--- src/rtl/gps_ca_code_gen.sv ---
// GPS L1 C/A Gold code generator. One chip is produced per chip-rate strobe for the
// satellite selected by the two G2 phase-selector taps latched at start.
//
// Ports:
//   clk        system clock, rising edge
//   rst        synchronous reset, active-high
//   start      pulse: latch taps, restart the code at chip 0 (illegal taps -> tap_err, IDLE)
//   stop       pulse: return to IDLE (wins over start and chip_en)
//   chip_en    chip-rate strobe from the chipping NCO, ignored in IDLE
//   tap_a/b    G2 output taps, legal 1..10 and distinct
//   chip_out   registered code chip
//   chip_valid one-cycle pulse, one cycle after each accepted chip_en
//   chip_idx   index of the chip held in chip_out
//   epoch      pulse with chip_valid for the last chip of the code period
//   busy       high while running
//   tap_err    sticky: the most recent start carried illegal taps
//
// Optional build macro NAV_DATA_XOR_EN adds nav_bit/nav_req and the NAV_EPOCHS
// parameter: the code is XORed with a nav bit re-latched every NAV_EPOCHS epochs.
module gps_ca_code_gen #(
  parameter int unsigned CODE_LEN = 1023
`ifdef NAV_DATA_XOR_EN
  ,
  parameter int unsigned NAV_EPOCHS = 20
`endif
) (
  input  logic       clk,
  input  logic       rst,
  input  logic       start,
  input  logic       stop,
  input  logic       chip_en,
  input  logic [3:0] tap_a,
  input  logic [3:0] tap_b,
`ifdef NAV_DATA_XOR_EN
  input  logic       nav_bit,
  output logic       nav_req,
`endif
  output logic       chip_out,
  output logic       chip_valid,
  output logic [9:0] chip_idx,
  output logic       epoch,
  output logic       busy,
  output logic       tap_err
);

  localparam logic StIdle = 1'b0;
  localparam logic StRun  = 1'b1;

  localparam logic [9:0] LastIdx = 10'(CODE_LEN - 1);

  // Stages numbered 1..10 to match the polynomial description; stage 1 takes feedback.
  logic [10:1] g1_q, g1_d;
  logic [10:1] g2_q, g2_d;
  logic [9:0]  idx_q, idx_d;
  logic [3:0]  tap_a_q, tap_a_d;
  logic [3:0]  tap_b_q, tap_b_d;
  logic        state_q, state_d;
  logic        chip_out_q, chip_out_d;
  logic        chip_valid_q, chip_valid_d;
  logic [9:0]  chip_idx_q, chip_idx_d;
  logic        epoch_q, epoch_d;
  logic        tap_err_q, tap_err_d;

  logic        taps_legal;
  logic        code_chip;
  logic        last_chip;
  logic        fire;

  function automatic logic g2_sel(input logic [10:1] g, input logic [3:0] t);
    logic s;
    case (t)
      4'd1:    s = g[1];
      4'd2:    s = g[2];
      4'd3:    s = g[3];
      4'd4:    s = g[4];
      4'd5:    s = g[5];
      4'd6:    s = g[6];
      4'd7:    s = g[7];
      4'd8:    s = g[8];
      4'd9:    s = g[9];
      4'd10:   s = g[10];
      default: s = 1'b0;
    endcase
    return s;
  endfunction

  assign taps_legal = (tap_a >= 4'd1) && (tap_a <= 4'd10) &&
                      (tap_b >= 4'd1) && (tap_b <= 4'd10) && (tap_a != tap_b);
  assign code_chip  = g1_q[10] ^ g2_sel(g2_q, tap_a_q) ^ g2_sel(g2_q, tap_b_q);
  assign last_chip  = (idx_q == LastIdx);
  // A strobe only counts when no start/stop competes with it in the same cycle.
  assign fire       = (state_q == StRun) && chip_en && !start && !stop;

`ifdef NAV_DATA_XOR_EN
  localparam int unsigned NavW = (NAV_EPOCHS > 1) ? $clog2(NAV_EPOCHS) : 1;
  localparam logic [NavW-1:0] NavLast = NavW'(NAV_EPOCHS - 1);

  logic            nav_q, nav_d;
  logic [NavW-1:0] nav_cnt_q, nav_cnt_d;
  logic            nav_pend_q, nav_pend_d; // new nav bit takes effect; flag the next chip 0
  logic            nav_req_q, nav_req_d;
  logic            out_chip;

  assign out_chip = code_chip ^ nav_q;
  assign nav_req  = nav_req_q;

  always_comb begin
    nav_d      = nav_q;
    nav_cnt_d  = nav_cnt_q;
    nav_pend_d = nav_pend_q;
    nav_req_d  = 1'b0;
    if (stop) begin
      nav_d = nav_q;
    end else if (start) begin
      if (taps_legal) begin
        nav_d      = nav_bit;
        nav_cnt_d  = '0;
        nav_pend_d = 1'b0;
      end
    end else if (fire) begin
      if (idx_q == 10'd0) begin
        nav_req_d  = nav_pend_q;
        nav_pend_d = 1'b0;
      end
      if (last_chip) begin
        if (nav_cnt_q == NavLast) begin
          nav_cnt_d  = '0;
          nav_d      = nav_bit;
          nav_pend_d = 1'b1;
        end else begin
          nav_cnt_d = nav_cnt_q + 1'b1;
        end
      end
    end
  end

  always_ff @(posedge clk) begin
    if (rst) begin
      nav_q      <= 1'b0;
      nav_cnt_q  <= '0;
      nav_pend_q <= 1'b0;
      nav_req_q  <= 1'b0;
    end else begin
      nav_q      <= nav_d;
      nav_cnt_q  <= nav_cnt_d;
      nav_pend_q <= nav_pend_d;
      nav_req_q  <= nav_req_d;
    end
  end
`else
  logic out_chip;
  assign out_chip = code_chip;
`endif

  always_comb begin
    g1_d         = g1_q;
    g2_d         = g2_q;
    idx_d        = idx_q;
    tap_a_d      = tap_a_q;
    tap_b_d      = tap_b_q;
    state_d      = state_q;
    chip_out_d   = chip_out_q;
    chip_valid_d = 1'b0;
    chip_idx_d   = chip_idx_q;
    epoch_d      = 1'b0;
    tap_err_d    = tap_err_q;

    if (stop) begin
      state_d = StIdle;
    end else if (start) begin
      if (taps_legal) begin
        tap_a_d   = tap_a;
        tap_b_d   = tap_b;
        g1_d      = '1;
        g2_d      = '1;
        idx_d     = '0;
        tap_err_d = 1'b0;
        state_d   = StRun;
      end else begin
        tap_err_d = 1'b1;
        state_d   = StIdle;
      end
    end else if (fire) begin
      chip_out_d   = out_chip;
      chip_idx_d   = idx_q;
      chip_valid_d = 1'b1;
      epoch_d      = last_chip;
      if (last_chip) begin
        // Reload keeps shortened codes (CODE_LEN < 1023) aligned to the epoch.
        idx_d = '0;
        g1_d  = '1;
        g2_d  = '1;
      end else begin
        idx_d = idx_q + 10'd1;
        g1_d  = {g1_q[9:1], g1_q[3] ^ g1_q[10]};
        g2_d  = {g2_q[9:1], g2_q[2] ^ g2_q[3] ^ g2_q[6] ^ g2_q[8] ^ g2_q[9] ^ g2_q[10]};
      end
    end
  end

  always_ff @(posedge clk) begin
    if (rst) begin
      g1_q         <= '1;
      g2_q         <= '1;
      idx_q        <= '0;
      tap_a_q      <= '0;
      tap_b_q      <= '0;
      state_q      <= StIdle;
      chip_out_q   <= 1'b0;
      chip_valid_q <= 1'b0;
      chip_idx_q   <= '0;
      epoch_q      <= 1'b0;
      tap_err_q    <= 1'b0;
    end else begin
      g1_q         <= g1_d;
      g2_q         <= g2_d;
      idx_q        <= idx_d;
      tap_a_q      <= tap_a_d;
      tap_b_q      <= tap_b_d;
      state_q      <= state_d;
      chip_out_q   <= chip_out_d;
      chip_valid_q <= chip_valid_d;
      chip_idx_q   <= chip_idx_d;
      epoch_q      <= epoch_d;
      tap_err_q    <= tap_err_d;
    end
  end

  assign chip_out   = chip_out_q;
  assign chip_valid = chip_valid_q;
  assign chip_idx   = chip_idx_q;
  assign epoch      = epoch_q;
  assign busy       = (state_q == StRun);
  assign tap_err    = tap_err_q;

endmodule

--- config.mk ---
export PLATFORM = ihp-sg13g2
export DESIGN_NAME = gps_ca_code_gen
export DESIGN_NICKNAME = d
export VERILOG_FILES = /design/src/rtl/gps_ca_code_gen.sv
export SDC_FILE = /design/constraint.sdc
export NUM_CORES = 1
export LEC_CHECK = 0
export ABC_AREA = 1
export BUFFER_PORTS_ARGS = -buffer_cell sg13g2_buf_2
export CELL_PAD_IN_SITES_DETAIL_PLACEMENT = 0
export CELL_PAD_IN_SITES_GLOBAL_PLACEMENT = 1
export CORE_MARGIN = 20
export CORE_UTILIZATION = 47
export CTS_CLUSTER_SIZE = 7
export DETAILED_ROUTE_END_ITERATION = 6
export GPL_ROUTABILITY_DRIVEN = 0
export HOLD_SLACK_MARGIN = 0.05
export PLACE_DENSITY = 0.79
export SYNTH_ARGS = -nofsm -noshare
export SYNTH_HDL_FRONTEND = slang
export SYNTH_SLANG_ARGS = --single-unit
--- constraint.sdc ---
create_clock -name clk -period 1.3 [get_ports clk]
set_input_delay 0.195 -clock clk [delete_from_list [all_inputs] [get_ports clk]]
set_output_delay 0.195 -clock clk [all_outputs]
set_load 0.05 [all_outputs]
Word-level counts from Yosys, hierarchy flattened
Cells that the tools add are included.

Add/sub/neg operators: 1. $lt $le $gt $ge: 4. Equality and inequality tests: 23. Mux-type cells: 16. Bitwise logic cells: 11. Reductions and logical operators: 17.

Operators by type and width (count): $mux 10 (11); $eq 4x3->1 const B (8); $eq 4x4->1 const B (6); $pmux 1 s10 (2); $eq 4x2->1 const B (4); $add 10x1->10 const B (1); $eq 10x10->1 const B (1); $reduce_and 3->1 (3); $eq 4x1->1 const B (2); $ge 4x1->1 const B (2); $le 4x4->1 const B (2); $xor 1x1->1 (8); $logic_and 1x1->1 (7); $ne 4x4->1 (1); $reduce_or 4->1 (1); $mux 1 (3); $not 1->1 (3); $reduce_or 3->1 (1); $logic_not 1->1 (2); $ne 2x1->1 const B (1); $reduce_and 2->1 (1); $reduce_bool 2->1 (1); $reduce_or 2->1 (1).

Bits in registers: 53. Input bits: 13. Output and inout bits: 15.

Logic depth before layout (Yosys ltp)
Gate-level depths: netlist (run 1).

Depth in word-level cells: 8. Depth in mapped cells: 12.

Worst setup path after synthesis (run 1)
OpenSTA, ideal clock, no wires.

Kind: register to register. Start: register state_q, in the netlist busy. End: register idx_q[9]. Library setup time: 0.124 ns. Arrival time: 0.994 ns. Path slack: 0.182 ns. Stages on the path, launching flop included: 8. Path through: dfrbpq_1 -> nand2_1 -> nor3_2 -> inv_1 -> buf_2 -> buf_2 -> a21oi_1 -> a21oi_1.

Cells in the longest elaborated chain, start to end: 5.

RTL lines: from (decl) (line 57) `logic state_q, state_d;`; from (signal assigned) (line 208) `state_q <= StIdle;`; from (signal assigned) (line 220) `state_q <= state_d;`; $logic_and 1x1->1 (3 in series) (line 92) `assign fire = (state_q == StRun) && chip_en && !start && !stop;`; $reduce_bool 2->1 (no line); $reduce_and 3->1 (no line); to (signal assigned) (line 217) `idx_q <= idx_d;`; to (decl) (line 54) `logic [9:0] idx_q, idx_d;`.

No other way between the ends. A chain may end at the register's enable or synchronous reset.

Worst setup path after layout (run 1)
Start: register idx_q[0]. End: register idx_q[9].

Cells in the longest elaborated chain, start to end: 4. Elaborated cells on any way between the ends: 5. Those cells by class: add/sub: 1; eq/ne: 1; mux: 3.

RTL lines: $add 10x1->10 or $eq 10x10->1 (tied branches) (line 194, 90); $mux 10 * (line 188) `if (last_chip) begin`; $mux 10 * (line 183) `end else if (fire) begin`; $mux 10 * (line 170) `end else if (start) begin`.

Mark *: on every way between the ends. The rest lies on a longest branch, timed or not. The select of a mux whose other input is x is not followed.

==> key figures, run 1 <==
Status
  • Status: finished, final reports clean

Setup path
  • R2R Setup Slk: 110 ps
  • CP Capture Type: flop
  • Largest stage delay on the critical path: 250 ps
  • Crit-path slowest cell: dfrbpq_1
  • Critical R2R Launch: idx_q[0]$_SDFFE_PP0P_
  • CP Data Required Time: 1410 ps
  • CP Launch Type: flop
  • Worst reg-to-reg path cell count: 7
  • Critical setup path kind: reg2reg
  • Crit Path Max Fanout: 6
  • RR Endpoint: idx_q[9]$_SDFFE_PP0P_
  • Crit path DAT: 1300 ps
  • Worst path cell trace: nand2_1 > nor2_1 > nand2_1 > nor2_1 > nor2b_1 > o21ai_1 > a21oi_1

Synthesis
  • Compound-Gate Fraction of Synth Area: 10.2%
  • Simple-gate portion of the synthesized area: 31.4%
  • Largest family of logic cells by synthesized area: simple AND/OR/NAND/NOR gates
  • XOR/XNOR Fraction of Synth Area: 2.37%
  • Post-Syn Area per Cell: 14.1 µm²
  • Yosys top cell area share: 47.2%
  • Sequential share of the synthesized area: 47.2%
  • Most used DFF post-synth: dfrbpq_1
  • Cell Area, Synth: 5500 µm²
  • Synth Warn #: 1
  • Gate Count Post-Synth: 391
  • Synth area leader: dfrbpq_1
  • Area contributors post-synth: dfrbpq_1 47%, nand2_1 11%, nand3_1 9.7%
  • Yosys reg bits: 53
  • Distinct cells, synth: 25
  • Mux cell area share after synthesis: 0%
  • Most frequent cells after synthesis: 83 x nand2_1, 59 x nand3_1, 53 x dfrbpq_1, 46 x inv_1, 26 x a21oi_1
  • Most frequent cell after synthesis: nand2_1

Timing
  • Final period util: 91.3%
  • Final Hold Fails: 0
  • Slew Viols, Final: 0
  • Final setup fails: 0
  • Setup slack after layout: 114 ps
  • RSZ-0062 raised after global routing: false
  • Slew HR: 90.5%
  • Max-fanout violation count: 0
  • Slew @ Worst Pin: 237 ps
  • Post-route minimum period: 1190 ps
  • Fmax: 0.843 GHz
  • Clock Skew: 3.02 ps
  • Setup TNS: 0 ps

Cells and area
  • Non-filler cells, final: 496
  • Share of cells above drive strength 1: 14.5%
  • Core Util, Final: 57.5%
  • Synth-to-layout area growth: 15.3%
  • Finished Cell Area: 6340 µm²
  • N_diodes: 0
  • Filler cell count: 650
  • # nets final: 508

Clock network
  • CTS Buf Count: 9
  • Max Root-Sink Buffers: 2
  • Root Buffer: buf_4
  • TritonCTS clock tree: done
  • CTS clock-pin slew for the worst setup and hold paths: 50 ps
  • Hold_buf cts: 0
  • H-Tree Depth: 3
  • Worst skew pair latency: 230 ps
  • Clk sinks: 53

Placed design
  • Placed inst area: 6180 µm²
  • Post-placement setup slack: 21.5 ps
  • IO buf count: 27
  • Placed cell count: 483
  • Post-DP HPWL: 7500 µm

GRT
  • Number of antenna violations at the first check in global routing: 0
  • Vias in the first global route: 2721
  • GRT Util Overall: 6.12%
  • Wire length of the first global-routing pass: 15400 µm
  • Remaining global-route overflow: 0
  • Largest net degree at the start of global routing: 9

Routing
  • Final WL: 9480 µm
  • Antenna-violating nets left: 0
  • Wire length on Metal2: 4940 µm
  • Top layer in use: Metal4
  • Vias per cell: 5.33
  • WL per Instance: 19.1 µm
  • DRT Pass-1 Iters: 4
  • Metal4 WL post-DR: 125 µm
  • Starting DRC count in detailed routing: 115
  • Via Count: 2643
  • DRC: 0
  • Metal3 routed WL: 4410 µm

Die
  • Die height: 148 µm
  • Core Area: 11000 µm²
  • Die X: 148 µm
  • Tap Cells: 0
  • Starting Density: 49.9%
  • Placement Rows: 27
  • IO Count: 28
  • Die area: 22000 µm²

Min path
  • Min-Delay Path Class: in2reg
  • Min-delay src: rst
  • Hold Path End: chip_valid$_SDFF_PP0_
  • Hold Path Depth: 2

Pwr
  • P_leak: 313 nW
  • Peak supply drop: 5.02 mV
  • Pwr dens: 472 nW/µm²

Job
  • Max-Cap Viols: 0
worst max-delay path by stage:
stage                     cells after the start  slack [ps]                  start                      end
after floorplan                               7         180      busy$_SDFFE_PP0P_    idx_q[9]$_SDFFE_PP0P_
after global placement                       10          70               tap_a[2]  tap_b_q[2]$_SDFFE_PP0P_
after detailed placement                     10          20               tap_a[2]  tap_b_q[3]$_SDFFE_PP0P_
after CTS                                     9          50  idx_q[4]$_SDFFE_PP0P_     g2_q[4]$_SDFFE_PP1P_
after global routing                          9           4  idx_q[6]$_SDFFE_PP0P_     g1_q[2]$_SDFFE_PP1P_
final                                         7         110  idx_q[0]$_SDFFE_PP0P_    idx_q[9]$_SDFFE_PP0P_
cells in the final DEF, fill, tap and decap left out, drive strengths merged:
| cell type | instances |
|---|---|
| nand2 | 92 |
| buf | 67 |
| nand3 | 59 |
| tiehi | 53 |
| dfrbpq | 53 |
| inv | 52 |
| a21oi | 33 |
| nor2 | 23 |
| o21ai | 23 |
| nor3 | 15 |
| nand2b | 8 |
| nor2b | 5 |
| xnor2 | 5 |
| xor2 | 4 |
| nor4 | 2 |
| a21o | 1 |
| nand4 | 1 |
per-stage QoR:
step	hold slack [ps]	power, mW
after floorplan	267	2.34
after global placement	284	2.40
after detailed placement	304	2.41
after CTS	137	3.01
after global routing	131	3.09
final	138	3.00
repair_timing:
item | in CTS | in global routing
gates resized for setup | 0 | 4
hold endpoints to repair | 0 | 0
setup buffers | 0 | 1
setup endpoints to repair | 0 | 24
layer usage:
layer | global-route usage (%) | vias to the layer above
Metal1 | - | 1460
Metal2 | 14.8 | 1147
Metal3 | 10.2 | 36
Metal4 | 0 | 0
Metal5 | 0 | -
worst max-delay path: cells and delay by family (launching register included):
family	cells	cell delay (ps)
and+or+nand+nor	5	690
DFF	1	250
AOI/OAI and AO/OA	2	130
sequential cells by signal, summed over array words and instances, names as in the netlist, 4 cells and up:
| register | count |
|---|---|
| g1_q | 10 |
| tap_a_q | 4 |
| g2_q | 10 |
| idx_q | 10 |
| tap_b_q | 4 |
| chip_idx | 10 |
cells by family (layout without fill, tap and decap cells):
| logic type | after synthesis | count (layout) |
|---|---|---|
| compound gates | 57 | 57 |
| simple gates | 205 | 205 |
| buf+inv | 66 | 119 |
| xor+xnor | 9 | 9 |
| other cells | 1 | 53 |
| flops | 53 | 53 |
cell type report:
class                           instances  area (µm²)  share of cell area (%)
Timing Repair Buffer                   58         517                    8.15
Tie cell                               53         385                    6.06
Multi-Input combinational cell        271        2420                    38.2
Inverter                               49         272                    4.29
Clock buffer                            9         131                    2.06
Sequential cell                        53        2600                    41.0
Clock inverter                          3        16.3                   0.257
report_power, final:
| part | switching [mW] | total, mW | internal (mW) |
|---|---|---|---|
| clock network | 0.352 | 0.615 | 0.263 |
| registers | 0.0164 | 2.16 | 2.14 |
| logic | 0.144 | 0.222 | 0.0776 |
No activity file was read; power rests on OpenSTA's default activity.
==> inputs of run 2 (changes only) <==
- ABC_AREA: 1 -> 0
- PLACE_DENSITY: 0.79 -> 0.78
==> run 2 against run 1 <==
  * Via count shrank 12%
  * Global-route usage is essentially flat
  * Clock skew grew 2.1 ps
  * First-iteration DRC count grew 20%
  * Count of clock-buffer cells in the layout is the same
  * Maximum frequency shrank 3.2%
  * Critical path depth shrank 1
  * Non-clock buffer count grew 24
  * Register-to-register slack lost 40 ps
  * Hold slack gained 68 ps
  * Core utilization grew 3.6 points
  * Critical path type unchanged
  * Largest cell class unchanged
==> key figures, run 2 <==
Synthesis
  • Synth area leader: dfrbpq_1 (unchanged)
  • Most used DFF post-synth: dfrbpq_1 (unchanged)
  • Area contributors post-synth: dfrbpq_1 51%, mux2_1 6.1%, o21ai_1 5.9% (was dfrbpq_1 47%, nand2_1 11%, nand3_1 9.7%)
  • Yosys top cell area share: 51.3% (was 47.2%)
  • Post-Syn Area per Cell: 16.6 µm² (was 14.1 µm²)
  • Gate Count Post-Synth: 304 (was 391)
  • Sequential share of the synthesized area: 51.3% (was 47.2%)
  • Distinct cells, synth: 28 (was 25)
  • Most frequent cell after synthesis: dfrbpq_1 (was nand2_1)
  • Yosys reg bits: 53 (unchanged)
  • Cell Area, Synth: 5060 µm² (was 5500 µm²)
  • Synth Warn #: 1 (unchanged)
  • Most frequent cells after synthesis: 53 x dfrbpq_1, 33 x o21ai_1, 32 x nor2_1, 25 x nor3_1 (was 83 x nand2_1, 59 x nand3_1, 53 x dfrbpq_1, 46 x inv_1, 26 x a21oi_1)

Setup path
  • Crit path DAT: 1340 ps (was 1300 ps)
  • CP Capture Type: flop (unchanged)
  • CP Data Required Time: 1420 ps (was 1410 ps)
  • Crit-path slowest cell: dfrbpq_1 (unchanged)
  • CP Launch Type: flop (unchanged)
  • Worst path cell trace: mux2_1 > mux4_1 > mux2_1 > nand3b_1 > mux2_1 > nor2_1 (was nand2_1 > nor2_1 > nand2_1 > nor2_1 > nor2b_1 > o21ai_1 > a21oi_1)
  • Critical setup path kind: reg2reg (unchanged)
  • Largest stage delay on the critical path: 270 ps (was 250 ps)
  • Cell mode on critical path: mux2_1
  • Crit Path Max Fanout: 7 (was 6)

Cells and area
  • N_diodes: 0 (unchanged)
  • Synth-to-layout area growth: 22.6% (was 15.3%)
  • Core Util, Final: 61.1% (was 57.5%)
  • Share of cells above drive strength 1: 12.1% (was 14.5%)
  • Filler cell count: 545 (was 650)
  • Commonest non-fill, non-tap cells in the layout: 53 x dfrbpq_1, 53 x tiehi, 41 x buf_1 (was 82 x nand2_1, 59 x nand3_1, 53 x tiehi)
  • # nets final: 442 (was 508)

Clock network
  • CTS clock-pin slew for the worst setup and hold paths: 50 ps (about the same)
  • H-Tree Depth: 3 (unchanged)
  • Max Root-Sink Buffers: 2 (unchanged)
  • Clk sinks: 53 (unchanged)
  • Worst skew pair latency: 240 ps (was 230 ps)
  • CTS Buf Count: 9 (unchanged)
  • Root Buffer: buf_4 (unchanged)
  • TritonCTS clock tree: done (unchanged)

Die
  • Starting Density: 49.9% (about the same)
  • Die area: 20700 µm² (was 22000 µm²)
  • Die height: 144 µm (was 148 µm)
  • Core Area: 10100 µm² (was 11000 µm²)
  • Tap Cells: 0 (unchanged)
  • IO Count: 28 (unchanged)
  • Placement Rows: 26 (was 27)
  • Die X: 144 µm (was 148 µm)

Timing
  • Final Hold Fails: 0 (unchanged)
  • Max-fanout violation count: 0 (unchanged)
  • Slew HR: 91.9% (was 90.5%)
  • Fmax: 0.816 GHz (was 0.843 GHz)
  • Slew @ Worst Pin: 202 ps (was 237 ps)
  • Slew Viols, Final: 0 (unchanged)
  • Final setup fails: 0 (unchanged)
  • Final period util: 94.3% (was 91.3%)
  • Post-route minimum period: 1230 ps (was 1190 ps)
  • Clock Skew: 5.13 ps (was 3.02 ps)
  • RSZ-0062 raised after global routing: false (unchanged)

GRT
  • Wire length of the first global-routing pass: 14200 µm (was 15400 µm)
  • Number of antenna violations at the first check in global routing: 0 (unchanged)
  • GRT Util Overall: 6.09% (was 6.12%)
  • Largest net degree at the start of global routing: 9 (unchanged)
  • Vias in the first global route: 2434 (was 2721)
  • Remaining global-route overflow: 0 (unchanged)

Placed design
  • Post-DP HPWL: 6470 µm (was 7500 µm)
  • IO buf count: 27 (unchanged)

Pwr
  • Pwr dens: 475 nW/µm² (was 472 nW/µm²)
  • Peak supply drop: 5.37 mV (was 5.02 mV)
  • Switching share of power: 15.6% (was 17.1%)
  • Clock power share: 20.4% (was 20.5%)
  • Comb pwr share: 6.9% (was 7.4%)
  • Flop pwr share: 72.7% (was 72.0%)
  • P_leak: 273 nW (was 313 nW)
  • P_int: 2.48 mW (about the same)
  • Sw Pwr: 0.460 mW (was 0.513 mW)
  • Pwr Total: 2.94 mW (was 3.00 mW)

Job
  • Max-Cap Viols: 0 (unchanged)

Routing
  • WL per Instance: 19.7 µm (was 19.1 µm)
  • Antenna-violating nets left: 0 (unchanged)
  • Starting DRC count in detailed routing: 138 (was 115)
  • Via Count: 2316 (was 2643)
  • DRT Pass-1 Iters: 4 (unchanged)
  • Vias per cell: 5.39 (was 5.33)
  • Final WL: 8460 µm (was 9480 µm)
  • DRC: 0 (unchanged)

Status
  • Status: finished, final reports clean (unchanged)

Min path
  • Min-Delay Path Class: in2reg (unchanged)
-- run 2: cell types whose count changed in the layout (fill, tap and decap cells not counted), sizes merged, moves of 10 or more --
cell	change
nor3	+10
mux2	+17
buf	+23
o21ai	+10
inv	-39
nand3	-55
nand2	-68
and2	+12
-- run 2: cells by family after synthesis --
group	count (synthesis)	share of synthesized area, %
compound gates	65	12.2
other cells	1	0.143
mux	19	7.60
buf+inv	30	4.30
flops	53	51.3
xor+xnor	10	2.87
simple gates	126	21.6
-- run 2: per-stage QoR --
stage	setup TNS [ps]	worst slack (ps)	cells	hold WS, ps	instance area [µm²]
after detailed placement	-801	-69.7	416	290	6020
after CTS	0	13.8	428	64.3	6170
final	0	74.4	430	206	6200
after global placement	-188	-36.6	416	285	6020
after global routing	0	9.72	430	199	6200
after floorplan	0	66.0	356	254	5440
-- run 2: final timing paths --
check / endpoint / from / cells after the start / slack (ps)
worst max-delay path: chip_out$_SDFFE_PP0P_ / tap_a_q[2]$_SDFFE_PP0P_ / 6 / 70
worst min-delay path: idx_q[9]$_SDFFE_PP0P_ / rst / 4 / 210
worst max register to register: chip_out$_SDFFE_PP0P_ / tap_a_q[2]$_SDFFE_PP0P_ / 6 / 70
worst min register to register: chip_idx[2]$_SDFFE_PP0P_ / chip_idx[2]$_SDFFE_PP0P_ / 2 / 300
-- run 2: routing by layer --
layer   track usage (%)  vias up  routed length, µm
Metal5                0        -                  0
Metal2             16.1     1004               4920
Metal4                0        0                 89
Metal3             9.12       17               3450
Metal1                -     1295                  -
-- run 2: what timing repair did --
item / 4_1_cts / 5_1_grt
gates resized for setup: 0 / 2
hold endpoints to repair: 0 / 1
setup endpoints to repair: 0 / 23
hold buffers: 0 / 1
setup buffers: 0 / 1
-- run 2: critical path, delay by kind of cell (launching register included) --
kind / cells / cell delay (ps)
multiplexers: 4 / 690
flip-flops: 1 / 270
AND/OR/NAND/NOR: 2 / 150
-- run 2: power groups by stage --
stage	Combinational, mW	Clock (mW)	Sequential (mW)
CTS	0.201	0.637	2.14
floorplan	0.119	0	2.17
global placement	0.199	0	2.17
finish	0.204	0.601	2.14
global route	0.226	0.692	2.14
detailed placement	0.200	0	2.17
-- run 2: cell type report --
type	count	area [µm²]	share of cell area [%]
Timing Repair Buffer	82	771	12.4
Multi-Input combinational cell	220	2250	36.2
Tie cell	53	385	6.20
Clock buffer	9	131	2.11
Inverter	10	54.4	0.878
Sequential cell	53	2600	41.9
Clock inverter	3	16.3	0.263
==> inputs of run 3 (changes only) <==
- REMOVE_ABC_BUFFERS: unset -> 1
==> run 3 against run 2 <==
  * Clock skew barely moved
  * Wire length is essentially flat
  * Non-clock buffer count stayed put
  * Sequential cell count unchanged
  * Register-to-register slack better by 50 ps
  * Highest routed layer unchanged
==> key figures, run 3 (synthesized netlist as in run 2, its figures left out) <==
Routing
  • Starting DRC count in detailed routing: 115 (was 138)
  • DRT Pass-1 Iters: 4 (unchanged)
  • Metal3 routed WL: 3610 µm (was 3450 µm)
  • Vias per cell: 5.37 (was 5.39)
  • Antenna-violating nets left: 0 (unchanged)
  • Metal4 WL post-DR: 111 µm (was 89 µm)
  • Final WL: 8450 µm (was 8460 µm)
  • Via Count: 2311 (was 2316)
  • DRC: 0 (unchanged)
  • WL per Instance: 19.7 µm (about the same)
  • Wire length on Metal2: 4740 µm (was 4920 µm)

Pwr
  • Switching share of power: 15.6% (about the same)
  • Pwr dens: 478 nW/µm² (was 475 nW/µm²)
  • P_leak: 274 nW (was 273 nW)
  • Sw Pwr: 0.459 mW (was 0.460 mW)
  • Clock power share: 20.4% (about the same)
  • Peak supply drop: 2.99 mV (was 5.37 mV)
  • P_int: 2.48 mW (about the same)
  • Comb pwr share: 6.7% (was 6.9%)
  • Flop pwr share: 72.9% (was 72.7%)
  • Pwr Total: 2.94 mW (about the same)

Clock network
  • CTS clock-pin slew for the worst setup and hold paths: 50 ps (about the same)
  • Root Buffer: buf_4 (unchanged)
  • Clk sinks: 53 (unchanged)
  • H-Tree Depth: 3 (unchanged)
  • Worst skew pair latency: 230 ps (was 240 ps)
  • TritonCTS clock tree: done (unchanged)
  • CTS Buf Count: 9 (unchanged)
  • Max Root-Sink Buffers: 2 (unchanged)

Timing
  • Clock Skew: 5.18 ps (was 5.13 ps)
  • Setup TNS: 0 ps (unchanged)
  • Post-route minimum period: 1170 ps (was 1230 ps)
  • Fmax: 0.853 GHz (was 0.816 GHz)
  • Final Hold Fails: 0 (unchanged)
  • Slew @ Worst Pin: 227 ps (was 202 ps)
  • Slew HR: 91.0% (was 91.9%)
  • Slew Viols, Final: 0 (unchanged)
  • Final period util: 90.2% (was 94.3%)
  • Final setup fails: 0 (unchanged)
  • Max-fanout violation count: 0 (unchanged)
  • RSZ-0062 raised after global routing: false (unchanged)

Setup path
  • CP Data Required Time: 1410 ps (was 1420 ps)
  • Largest stage delay on the critical path: 210 ps (was 270 ps)
  • Cell mode on critical path: nor2_1 (was mux2_1)
  • CP Capture Type: flop (unchanged)
  • Top delay family on crit path: simple AND/OR/NAND/NOR gates (was multiplexers)
  • Crit Path Max Fanout: 6 (was 7)
  • Critical setup path kind: reg2reg (unchanged)
  • Crit path DAT: 1280 ps (was 1340 ps)
  • Crit-path slowest cell: nor2_1 (was dfrbpq_1)
  • CP Launch Type: flop (unchanged)
  • Buffers plus inverters on the worst setup path: 1 (was 0)
  • Worst path cell trace: buf_1 > nand3_1 > nor2_1 > and3_1 > a21oi_1 > nor2_1 (was mux2_1 > mux4_1 > mux2_1 > nand3b_1 > mux2_1 > nor2_1)

Placed design
  • Placed inst area: 5980 µm² (was 6020 µm²)
  • Placed cell count: 417 (was 416)
  • Post-DP HPWL: 6660 µm (was 6470 µm)
  • IO buf count: 27 (unchanged)

Status
  • Status: finished, final reports clean (unchanged)

GRT
  • Number of antenna violations at the first check in global routing: 0 (unchanged)
  • Vias in the first global route: 2436 (was 2434)
  • Remaining global-route overflow: 0 (unchanged)
  • GRT Util Overall: 5.89% (was 6.09%)
  • Wire length of the first global-routing pass: 13800 µm (was 14200 µm)
  • Largest net degree at the start of global routing: 9 (unchanged)

Die
  • Starting Density: 49.9% (unchanged)
  • Die height: 144 µm (unchanged)
  • Placement Rows: 26 (unchanged)
  • IO Count: 28 (unchanged)
  • Core Area: 10100 µm² (unchanged)
  • Tap Cells: 0 (unchanged)
  • Die X: 144 µm (unchanged)
  • Die area: 20700 µm² (unchanged)

Cells and area
  • Share of cells above drive strength 1: 11.2% (was 12.1%)
  • Synth-to-layout area growth: 21.4% (was 22.6%)
  • Commonest non-fill, non-tap cells in the layout: 53 x tiehi, 52 x dfrbpq_1, 47 x buf_1 (was 53 x dfrbpq_1, 53 x tiehi, 41 x buf_1)
  • Finished Cell Area: 6140 µm² (was 6200 µm²)
  • # nets final: 442 (unchanged)
  • Most common cell after layout, fill and taps aside: tiehi
  • N_diodes: 0 (unchanged)
  • Non-filler cells, final: 430 (unchanged)

Job
  • Max-Cap Viols: 0 (unchanged)

Min path
  • Min-Delay Path Class: in2reg (unchanged)
-- run 3: per-layer routing --
layer	share of wire (%)	track usage, %	vias to the layer above
Metal5	0	0	-
Metal2	56	14.6	990
Metal1	-	-	1293
Metal3	43	9.56	28
Metal4	1.3	0	0
-- run 3: final timing paths --
path | from | endpoint | slack [ps] | cells past startpoint
max reg2reg | idx_q[1]$_SDFFE_PP0P_ | idx_q[6]$_SDFFE_PP0P_ | 130 | 6
min reg2reg | chip_idx[3]$_SDFFE_PP0P_ | chip_idx[3]$_SDFFE_PP0P_ | 300 | 2
max | idx_q[1]$_SDFFE_PP0P_ | idx_q[6]$_SDFFE_PP0P_ | 130 | 6
min | stop | busy$_SDFFE_PP0P_ | 90 | 2
-- run 3: final cells by class --
class                   instances  area [µm²]
tie cells                      53         385
repair buffers                 82         709
fillers                       559        4000
clock buffers                   9         131
multi-input cells             220        2250
clock inverters                 3        16.3
inverters                      10        54.4
flip-flops and latches         53        2600
-- run 3: repair_timing --
item	in CTS	in global routing
hold buffers	0	0
setup endpoints to repair	0	23
gates resized for setup	0	3
setup buffers	0	1
-- run 3: power groups by stage --
stage          Clock (mW)  Combinational [mW]  Sequential, mW
2_1_floorplan           0               0.102            2.17
3_3_place_gp            0               0.192            2.17
3_5_place_dp            0               0.194            2.17
4_1_cts             0.633               0.195            2.14
5_1_grt             0.685               0.219            2.14
6_report            0.600               0.197            2.14
-- run 3: through the flow --
step / hold slack, ps / util, % / setup slack [ps]
floorplan: 248 / - / -523
global placement: 285 / 58.9 / -39.5
detailed placement: 289 / 58.9 / -75.6
CTS: 74.2 / 60.4 / 6.27
global route: 61.9 / 60.6 / 14.6
finish: 87.8 / 60.6 / 127
